--- config.mk ---
export PLATFORM = asap7
export DESIGN_NAME = eth_traffic_csr_mp
export DESIGN_NICKNAME = d
export VERILOG_FILES = /design/src/rtl/eth_traffic_csr_mp.sv
export SDC_FILE = /design/constraint.sdc
export NUM_CORES = 1
export LEC_CHECK = 0
export ABC_AREA = 1
export BUFFER_PORTS_ARGS = -buffer_cell BUFx3_ASAP7_75t_R
export CAP_MARGIN = 40
export CORE_MARGIN = 1.2
export CORE_UTILIZATION = 39
export CORNER = TC
export DETAILED_ROUTE_END_ITERATION = 7
export PLACE_DENSITY = 0.61
export SLEW_MARGIN = 30
export SYNTH_ARGS = -nofsm -noshare
export SYNTH_HDL_FRONTEND = slang
export SYNTH_SLANG_ARGS = --single-unit
--- constraint.sdc ---
# times in ps, capacitances in fF
create_clock -name clk -period 295 [get_ports clk]
set_clock_uncertainty 5 [all_clocks]
set_input_delay 14.75 -clock clk [delete_from_list [all_inputs] [get_ports clk]]
set_output_delay 14.75 -clock clk [all_outputs]
set_load 5 [all_outputs]
--- src/rtl/eth_traffic_csr_mp.sv ---
// Ethernet traffic CSR block: AFU DFH/ID registers, scratch, link status and an
// indirect request engine that forwards host commands to per-port traffic controllers.
module eth_traffic_csr_mp #(
  parameter int unsigned NUM_PORTS   = 8,
  parameter int unsigned PORT_W      = (NUM_PORTS > 1) ? $clog2(NUM_PORTS) : 1,
  parameter logic [63:0] AFU_ID_L    = 64'h0,
  parameter logic [63:0] AFU_ID_H    = 64'h0,
  parameter logic [23:0] NEXT_DFH    = 24'h0,
  parameter int unsigned ACK_TIMEOUT = 1024
) (
  input  logic                 clk,
  input  logic                 rst_n,
  input  logic                 csr_wr,
  input  logic                 csr_rd,
  input  logic [15:0]          csr_addr,
  input  logic [63:0]          csr_wdata,
  output logic [63:0]          csr_rdata,
  output logic                 csr_rvalid,
  output logic                 tc_rd,
  output logic                 tc_wr,
  output logic [15:0]          tc_addr,
  output logic [31:0]          tc_wdata,
  output logic [PORT_W-1:0]    tc_port,
  input  logic                 tc_ack,
  input  logic [31:0]          tc_rdata,
  output logic                 init_start,
  input  logic                 init_done,
  output logic                 swap_en,
  input  logic [NUM_PORTS-1:0] link_up
);

  localparam int unsigned CNT_W = (ACK_TIMEOUT > 1) ? $clog2(ACK_TIMEOUT + 1) : 1;

  localparam logic [15:0] ADDR_DFH     = 16'h0000;
  localparam logic [15:0] ADDR_ID_L    = 16'h0008;
  localparam logic [15:0] ADDR_ID_H    = 16'h0010;
  localparam logic [15:0] ADDR_INIT    = 16'h0028;
  localparam logic [15:0] ADDR_CMD     = 16'h0030;
  localparam logic [15:0] ADDR_DATA    = 16'h0038;
  localparam logic [15:0] ADDR_PORT    = 16'h0040;
  localparam logic [15:0] ADDR_SCRATCH = 16'h0048;
  localparam logic [15:0] ADDR_SWAP    = 16'h0050;
  localparam logic [15:0] ADDR_LINK    = 16'h0058;

  localparam logic [63:0] DFH_VAL = {4'h1, 8'h0, 4'h0, 7'h0, 1'b1, NEXT_DFH, 4'h1, 12'h0};

  typedef enum logic [1:0] {
    ST_IDLE = 2'd0,
    ST_REQ  = 2'd1,
    ST_DONE = 2'd2
  } state_e;

  state_e                state_q, state_d;
  logic [CNT_W-1:0]      cnt_q, cnt_d;
  logic                  tc_rd_q, tc_rd_d;
  logic                  tc_wr_q, tc_wr_d;
  logic [15:0]           tc_addr_q, tc_addr_d;
  logic [31:0]           tc_wdata_q, tc_wdata_d;
  logic [PORT_W-1:0]     tc_port_q, tc_port_d;
  logic [31:0]           rd_data_q, rd_data_d;
  logic [31:0]           wr_data_q, wr_data_d;
  logic [PORT_W-1:0]     port_q, port_d;
  logic [63:0]           scratch_q, scratch_d;
  logic                  swap_q, swap_d;
  logic                  init_start_q, init_start_d;
  logic                  ack_trans_q, ack_trans_d;
  logic                  timeout_err_q, timeout_err_d;
  logic [NUM_PORTS-1:0]  link_q, link_d;
  logic [NUM_PORTS-1:0]  sticky_q, sticky_d;
  logic [63:0]           csr_rdata_q, csr_rdata_d;
  logic                  csr_rvalid_q, csr_rvalid_d;

  logic                  busy;
  logic [63:0]           rd_mux;
  logic                  wr_cmd, wr_data, wr_port, wr_init, wr_scratch, wr_swap, wr_link;
  logic [NUM_PORTS-1:0]  link_clr;

  assign busy = (state_q != ST_IDLE);

  // Host write strobes per register
  always_comb begin
    wr_cmd     = csr_wr && (csr_addr == ADDR_CMD);
    wr_data    = csr_wr && (csr_addr == ADDR_DATA);
    wr_port    = csr_wr && (csr_addr == ADDR_PORT);
    wr_init    = csr_wr && (csr_addr == ADDR_INIT);
    wr_scratch = csr_wr && (csr_addr == ADDR_SCRATCH);
    wr_swap    = csr_wr && (csr_addr == ADDR_SWAP);
    wr_link    = csr_wr && (csr_addr == ADDR_LINK);
    link_clr   = wr_link ? csr_wdata[32 +: NUM_PORTS] : '0;
  end

  // Read mux built from current (pre-write) register state
  always_comb begin
    rd_mux = '0;
    case (csr_addr)
      ADDR_DFH:     rd_mux = DFH_VAL;
      ADDR_ID_L:    rd_mux = AFU_ID_L;
      ADDR_ID_H:    rd_mux = AFU_ID_H;
      ADDR_INIT:    rd_mux = {62'h0, init_done, 1'b0};
      ADDR_CMD:     rd_mux = {16'h0, tc_addr_q, 27'h0, timeout_err_q, busy, ack_trans_q, 2'b00};
      ADDR_DATA:    rd_mux = {wr_data_q, rd_data_q};
      ADDR_PORT:    rd_mux = 64'(port_q);
      ADDR_SCRATCH: rd_mux = scratch_q;
      ADDR_SWAP:    rd_mux = {63'h0, swap_q};
      ADDR_LINK:    rd_mux = {32'(sticky_q), 32'(link_q)};
      default:      rd_mux = '0;
    endcase
  end

  // Next-state for CSRs and the indirect request engine
  always_comb begin
    state_d       = state_q;
    cnt_d         = cnt_q;
    tc_rd_d       = tc_rd_q;
    tc_wr_d       = tc_wr_q;
    tc_addr_d     = tc_addr_q;
    tc_wdata_d    = tc_wdata_q;
    tc_port_d     = tc_port_q;
    rd_data_d     = rd_data_q;
    wr_data_d     = wr_data_q;
    port_d        = port_q;
    scratch_d     = scratch_q;
    swap_d        = swap_q;
    ack_trans_d   = ack_trans_q;
    timeout_err_d = timeout_err_q;
    init_start_d  = wr_init && csr_wdata[0];
    csr_rvalid_d  = csr_rd;
    csr_rdata_d   = csr_rd ? rd_mux : csr_rdata_q;
    link_d        = link_up;
    // Set beats clear: a fall on the same edge as a W1C keeps the flag
    sticky_d      = (sticky_q & ~link_clr) | (link_q & ~link_up);

    if (wr_scratch) scratch_d = csr_wdata;
    if (wr_swap)    swap_d    = csr_wdata[0];
    if (wr_data)    wr_data_d = csr_wdata[63:32];
    if (wr_port && (csr_wdata < 64'(NUM_PORTS))) port_d = csr_wdata[PORT_W-1:0];

    case (state_q)
      ST_IDLE: begin
        if (wr_cmd) begin
          case (csr_wdata[1:0])
            2'b01, 2'b10: begin
              tc_rd_d       = csr_wdata[0];
              tc_wr_d       = csr_wdata[1];
              tc_addr_d     = csr_wdata[47:32];
              tc_port_d     = port_q;
              tc_wdata_d    = wr_data_q;
              ack_trans_d   = 1'b0;
              timeout_err_d = 1'b0;
              cnt_d         = '0;
              state_d       = ST_REQ;
            end
            2'b11: begin
              ack_trans_d   = 1'b1;
              timeout_err_d = 1'b1;
            end
            default: begin
              ack_trans_d   = 1'b0;
              timeout_err_d = 1'b0;
            end
          endcase
        end
      end
      ST_REQ: begin
        // An ack on the final counted cycle still wins over the timeout
        if (tc_ack) begin
          if (tc_rd_q) rd_data_d = tc_rdata;
          tc_rd_d = 1'b0;
          tc_wr_d = 1'b0;
          state_d = ST_DONE;
        end else if (cnt_q == CNT_W'(ACK_TIMEOUT - 1)) begin
          if (tc_rd_q) rd_data_d = 32'hFFFF_FFFF;
          tc_rd_d       = 1'b0;
          tc_wr_d       = 1'b0;
          timeout_err_d = 1'b1;
          ack_trans_d   = 1'b1;
          state_d       = ST_IDLE;
        end else begin
          cnt_d = cnt_q + CNT_W'(1);
        end
      end
      ST_DONE: begin
        ack_trans_d = 1'b1;
        state_d     = ST_IDLE;
      end
      default: begin
        tc_rd_d = 1'b0;
        tc_wr_d = 1'b0;
        state_d = ST_IDLE;
      end
    endcase
  end

  always_ff @(posedge clk or negedge rst_n) begin
    if (!rst_n) begin
      state_q       <= ST_IDLE;
      cnt_q         <= '0;
      tc_rd_q       <= 1'b0;
      tc_wr_q       <= 1'b0;
      tc_addr_q     <= '0;
      tc_wdata_q    <= '0;
      tc_port_q     <= '0;
      rd_data_q     <= '0;
      wr_data_q     <= '0;
      port_q        <= '0;
      scratch_q     <= '0;
      swap_q        <= 1'b0;
      init_start_q  <= 1'b0;
      ack_trans_q   <= 1'b0;
      timeout_err_q <= 1'b0;
      link_q        <= '0;
      sticky_q      <= '0;
      csr_rdata_q   <= '0;
      csr_rvalid_q  <= 1'b0;
    end else begin
      state_q       <= state_d;
      cnt_q         <= cnt_d;
      tc_rd_q       <= tc_rd_d;
      tc_wr_q       <= tc_wr_d;
      tc_addr_q     <= tc_addr_d;
      tc_wdata_q    <= tc_wdata_d;
      tc_port_q     <= tc_port_d;
      rd_data_q     <= rd_data_d;
      wr_data_q     <= wr_data_d;
      port_q        <= port_d;
      scratch_q     <= scratch_d;
      swap_q        <= swap_d;
      init_start_q  <= init_start_d;
      ack_trans_q   <= ack_trans_d;
      timeout_err_q <= timeout_err_d;
      link_q        <= link_d;
      sticky_q      <= sticky_d;
      csr_rdata_q   <= csr_rdata_d;
      csr_rvalid_q  <= csr_rvalid_d;
    end
  end

  assign csr_rdata  = csr_rdata_q;
  assign csr_rvalid = csr_rvalid_q;
  assign tc_rd      = tc_rd_q;
  assign tc_wr      = tc_wr_q;
  assign tc_addr    = tc_addr_q;
  assign tc_wdata   = tc_wdata_q;
  assign tc_port    = tc_port_q;
  assign init_start = init_start_q;
  assign swap_en    = swap_q;

endmodule

==> run_results.csv, run 1 <==
group,metric,value,unit
setup_path,worstReg2RegEnd,"tc_wdata[5]",
cts,numClockSinks,282,
setup_path,crit_path_max_fanout,38,
hold_path,hold_end,"scratch_q[23]",
finish,drive_above_1_share,36.4,%
place,gp_congestion,0.582,
die,io_pins,246,
timing,rsz0062_at_grt,"yes",
cts,cts_tree,"built",
finish,fin_cells,2573,
setup_path,worstPathRequired,365,ps
grt,globalRouteOverflowTotal,0,
finish,mostFrequentLayoutCells,"BUFx2, BUFx3, DFFASRHQNx1, TIEHIx1, INVx1",
power,power_density,7170,mW/mm^2
hold_path,whs_path_depth,5,
die,start_util,39.7,%
yosys,synthCells,1478,
power,power.internal,1.44,mW
grt,grt_usage,10.6,%
route,dr.first_iter.drc_count,294,
timing,finalCritPeriodShare,101,%
setup_path,crit_type,"flop to flop",
finish,fillCellCount,2787,
setup_path,reg2reg_from,"state_q[0]",
timing,slew_headroom,44.6,%
route,wl_per_cell,2.28,microns
yosys,synth-async-reset-ratio,100,%
setup_path,crit_path_start_kind,"flop",
cts,cts-root-buf,"BUFx8",
power,clkPwrFrac,40.0,%
power,irDropWorstVdd,3.83,mV
power,power.switching,0.600,mW
power,seq_power_share,43.0,%
yosys,synth_area,211,sq um
power,combPwrFrac,17.0,%
setup_path,worst_setup_path_end_kind,"flop",
yosys,yosysSeqAreaShare,50.5,%
timing,min_period,299,ps
timing,worst_slack,-4.15,ps
yosys,synth_flop_cell,"DFFASRHQNx1",
place,placed_cell_area,249,sq um
finish,design_area,285,sq um
timing,finalMaxSlewViolations,0,
cts,cts_buffer_depth,3,
grt,grt_pass1_wl,8970,microns
cts,numCtsBuffers,17,
timing,setup_tns,-17.4,ps
finish,postLayoutCoreUtil,53.4,%
finish,layout_commonest_cell,"BUFx2",
route,dr.pass1.iters,4,
status,status,"complete, but fails checks",
cts,cts_htree_levels,1,
timing,holdWs,2.02,ps
power,power.total,2.04,mW
timing,worstMarginPinSlew,177,ps
setup_path,r2r.worst_path.cells,6,
status,violations,"negative setup slack",
grt,grt_max_degree,71,
die,dieWidth,25.7,microns
die,core-area,533,sq um
route,vias,17061,
hold_path,hold_path.class,"input port to flop",
cts,insertion_delay,87,ps
finish,area_growth_syn_to_layout,34.7,%
route,routed_wl,5860,microns
hold_path,hold_start,"csr_wdata[23]",
power,p_leak,235,nW
yosys,synth_cell_types,31,
grt,grt_pass1_vias,16002,
yosys,yosys_warnings,1,
place,pre_cts_ws,2.96,ps
place,portBuffers,245,
flow_run,drv_cap,0,
setup_path,critical_path_arrival,369,ps
route,viasPerCell,6.63,
route,drc_errors,0,
yosys,synth-seq-cells,282,
timing,fmax,3340,MHz
setup_path,reg2reg_slack,-4,ps
yosys,synth_area_per_cell,0.143,sq um
finish,num-nets-final,2522,
die,fp.dieH,25.7,microns
place,dpl.hpwl,4000,microns
die,rows,85,
route,antenna_left,0,
finish,antenna_cells,0,
power,swShare,29.4,%
die,die_area,660,sq um
timing,final_hold_viol_count,0,
timing,setup_viol,6,
place,place_inst,2142,
cts,cts.clk_slew.worst_paths,17,ps
routing by layer:
metal,global-route usage [%],vias to the layer above,routed length (microns)
M7,0,-,0
M6,0,0,0
M5,2.17,0,178
M4,1.99,190,558
M3,22.6,1053,2970
M2,24.5,9542,2150
M1,-,6276,-
Yosys cell counts (3+ instances only):
cell type,number,area share (%)
AND4x1,36,1.7
INVx3,3,0.10
AOI22x1,49,3.4
DFFASRHQNx1,282,51
NOR2x2,6,0.41
NAND3x1,14,1.1
INVx2,5,0.14
AND3x1,45,1.9
OA22x2,12,0.83
NAND2x1,69,2.9
AO21x1,112,4.6
OR3x1,44,1.8
NOR3x1,13,0.99
BUFx4f,4,0.22
AOI21x1,71,3.9
NAND2x2,5,0.34
AND2x2,10,0.41
BUFx6f,5,0.34
NOR2x1,208,8.6
OA21x2,82,4.0
AO21x2,19,0.92
BUFx3,20,0.83
INVx1,262,5.4
BUFx2,55,1.9
OAI21x1,41,2.3
power groups by stage:
stage | Clock, mW | Combinational (mW) | Sequential, mW
floorplan | 0 | 0.143 | 0.897
global placement | 0 | 0.266 | 0.899
detailed placement | 0 | 0.266 | 0.899
CTS | 0.825 | 0.344 | 0.879
global route | 0.855 | 0.364 | 0.878
finish | 0.816 | 0.346 | 0.878
timing repair:
action,CTS,global route
setup buffers,0,1
hold endpoints to repair,361,1
setup endpoints to repair,0,38
resized for setup,0,2
hold buffers,403,1
area by class of cell:
type	count	area, sq um	area share [%]
clock inverters	3	0.233	0.0819
well taps	170	4.96	1.74
inverters	270	12.0	4.22
tie cells	282	12.3	4.33
multi-input cells	840	85.4	30.0
repair buffers	703	57.1	20.0
flip-flops and latches	282	107	37.5
clock buffers	23	5.95	2.09
worst max-delay path, cell delays in order, from the launching register on:
cell	delay, ps
DFFASRHQNx1	74
INVx1	26
OR3x1	39
NOR2x2	20
BUFx6f	27
NOR2x1	25
AO21x1	26
cell families (layout without fill, tap and decap cells):
kind of cell / count (synthesis) / in the layout / synth area share [%]
AO/OA/AOI/OAI: 388 / 388 / 20.0
XOR/XNOR: 1 / 1 / 0.0827
buffers and inverters: 355 / 999 / 9.07
flip-flops: 282 / 282 / 50.5
other: 1 / 282 / 0.0207
AND/OR/NAND/NOR: 451 / 451 / 20.2
worst max path at each step:
| stage | start | endpoint | slack (ps) | cells past startpoint |
|---|---|---|---|---|
| CTS | cnt_q[1] | cnt_q[1] | 4 | 8 |
| floorplan | cnt_q[0] | cnt_q[2] | 6 | 9 |
| global placement | csr_addr[8] | csr_rdata[6] | 7 | 12 |
| detailed placement | cnt_q[1] | cnt_q[1] | 3 | 8 |
| finish | state_q[0] | tc_wdata[5] | -4 | 6 |
| global route | state_q[0] | tc_addr[7] | -5 | 6 |
flip-flops by register name, indices dropped and copies added (netlist names):
name and cells:
port_q 3, csr_rvalid 1, tc_wr 1, wr_data_q 32
swap_en 1, link_q 8, sticky_q 8, tc_wdata 32
tc_rd 1, rd_data_q 32, init_start 1, state_q 2
csr_rdata 64, scratch_q 64, tc_addr 16, ack_trans_q 1
cnt_q 11, timeout_err_q 1, tc_port 3
No activity file was read; power rests on OpenSTA's default activity.
==> inputs of run 2 (changes only) <==
Settings changed: RECOVER_POWER from default to 50.
==> run_results.csv, run 2 (synthesis results as in run 1) <==
group,metric,value,unit
route,wl_per_cell,2.27,microns
cts,numCtsBuffers,17,
grt,grt_max_degree,71,
timing,finalMaxSlewViolations,24,
finish,antenna_cells,0,
cts,cts-root-buf,"BUFx8",
place,portBuffers,245,
grt,globalRouteOverflowTotal,0,
hold_path,hold_start,"csr_wdata[23]",
timing,min_period,299,ps
setup_path,crit_slowest_cell,"DFFASRHQNx1",
timing,setup_tns,-18.9,ps
die,io_pins,246,
setup_path,path_cells,"INVx1 > OR3x1 > NOR2x2 > BUFx6f > NOR2x1 > AO21x1",
timing,holdWs,2.23,ps
route,antenna_left,0,
timing,rsz0062_at_grt,"yes",
die,core-area,533,sq um
timing,final_hold_viol_count,0,
cts,cts_buffer_depth,3,
grt,grt_pass1_vias,16002,
setup_path,timing.critical_path.buf_inv,2,
setup_path,crit_type,"flop to flop",
die,die_area,660,sq um
setup_path,reg2reg_from,"state_q[0]",
route,vias,17048,
cts,insertion_delay,87,ps
place,dpl.hpwl,4000,microns
setup_path,worst_setup_path_end_kind,"flop",
cts,cts_tree,"built",
route,dr.pass1.iters,4,
timing,finalCritPeriodShare,101,%
grt,grt_usage,10.6,%
setup_path,worstPathRequired,364,ps
route,drc_errors,0,
place,placed_cell_area,249,sq um
route,dr.first_iter.drc_count,290,
power,p_leak,234,nW
setup_path,worstReg2RegEnd,"tc_wdata[5]",
setup_path,crit_path_start_kind,"flop",
finish,design_area,284,sq um
power,power_density,7170,mW/mm^2
die,rows,85,
hold_path,hold_end,"scratch_q[23]",
finish,mostFrequentLayoutCells,"BUFx2, DFFASRHQNx1, TIEHIx1",
die,start_util,39.7,%
route,routed_wl,5850,microns
timing,worstMarginPinSlew,323,ps
cts,numClockSinks,282,
power,power.total,2.04,mW
finish,area_growth_syn_to_layout,34.3,%
timing,fmax,3340,MHz
power,irDropWorstVdd,3.83,mV
place,gp_congestion,0.582,
setup_path,slowest_delay,74,ps
timing,slew_headroom,-0.910,%
finish,num-nets-final,2522,
place,place_inst,2142,
cts,cts.clk_slew.worst_paths,17,ps
die,fp.dieH,25.7,microns
finish,postLayoutCoreUtil,53.3,%
hold_path,hold_path.class,"input port to flop",
timing,worst_slack,-4.19,ps
hold_path,whs_path_depth,5,
finish,layout_commonest_cell,"BUFx2",
timing,setup_viol,6,
status,violations,"max-slew violations, negative setup slack",
setup_path,crit_family,"simple AND/OR/NAND/NOR gates",
grt,grt_pass1_wl,8970,microns
setup_path,r2r.worst_path.cells,6,
place,pre_cts_ws,2.96,ps
finish,drive_above_1_share,36.2,%
status,status,"complete, but fails checks",
finish,fin_cells,2573,
setup_path,reg2reg_slack,-4,ps
route,viasPerCell,6.63,
setup_path,crit_path_max_fanout,38,
cts,cts_htree_levels,1,
flow_run,drv_cap,0,
die,dieWidth,25.7,microns
setup_path,critical_path_arrival,369,ps
[run 2: power by group]
group          internal (mW)  switching, mW  leakage, nW  total, mW
Combinational          0.148          0.195          173      0.343
Sequential             0.865         0.0136         50.9      0.879
Clock                  0.425          0.390         9.43      0.816
[run 2: per-layer routing]
layer | routed length (microns) | global-route usage, % | share of wire [%]
M2 | 2140 | 24.5 | 37
M3 | 2970 | 22.6 | 51
M4 | 561 | 1.99 | 9.6
M5 | 178 | 2.17 | 3.0
M6 | 0 | 0 | 0
M7 | 0 | 0 | 0
[run 2: cell type report]
cell class,count,area (sq um)
clock buffer,23,5.95
clock inverter,3,0.233
fill,2795,249
inverter,270,12.0
multi-input combinational,840,85.3
sequential,282,107
tap,170,4.96
tie,282,12.3
timing repair buffer,703,56.5
[run 2: tightest hold or removal path, stage by stage]
cell and delay [ps]:
BUFx2 15, BUFx3 19, BUFx2 20, OA21x2 22, BUFx2 17
[run 2: worst max path at each step]
| stage | from | to | cells after the start |
|---|---|---|---|
| 6_report | state_q[0] | tc_wdata[5] | 6 |
| 5_1_grt | state_q[0] | tc_addr[7] | 6 |
| 3_3_place_gp | csr_addr[8] | csr_rdata[6] | 12 |
| 4_1_cts | cnt_q[1] | cnt_q[1] | 8 |
| 3_5_place_dp | cnt_q[1] | cnt_q[1] | 8 |
| 2_1_floorplan | cnt_q[0] | cnt_q[2] | 9 |
[run 2: repair_timing]
item	4_1_cts	5_1_grt
setup endpoints to repair	0	38
resized for setup	0	2
hold endpoints to repair	361	1
setup buffers	0	1
hold buffers	403	1
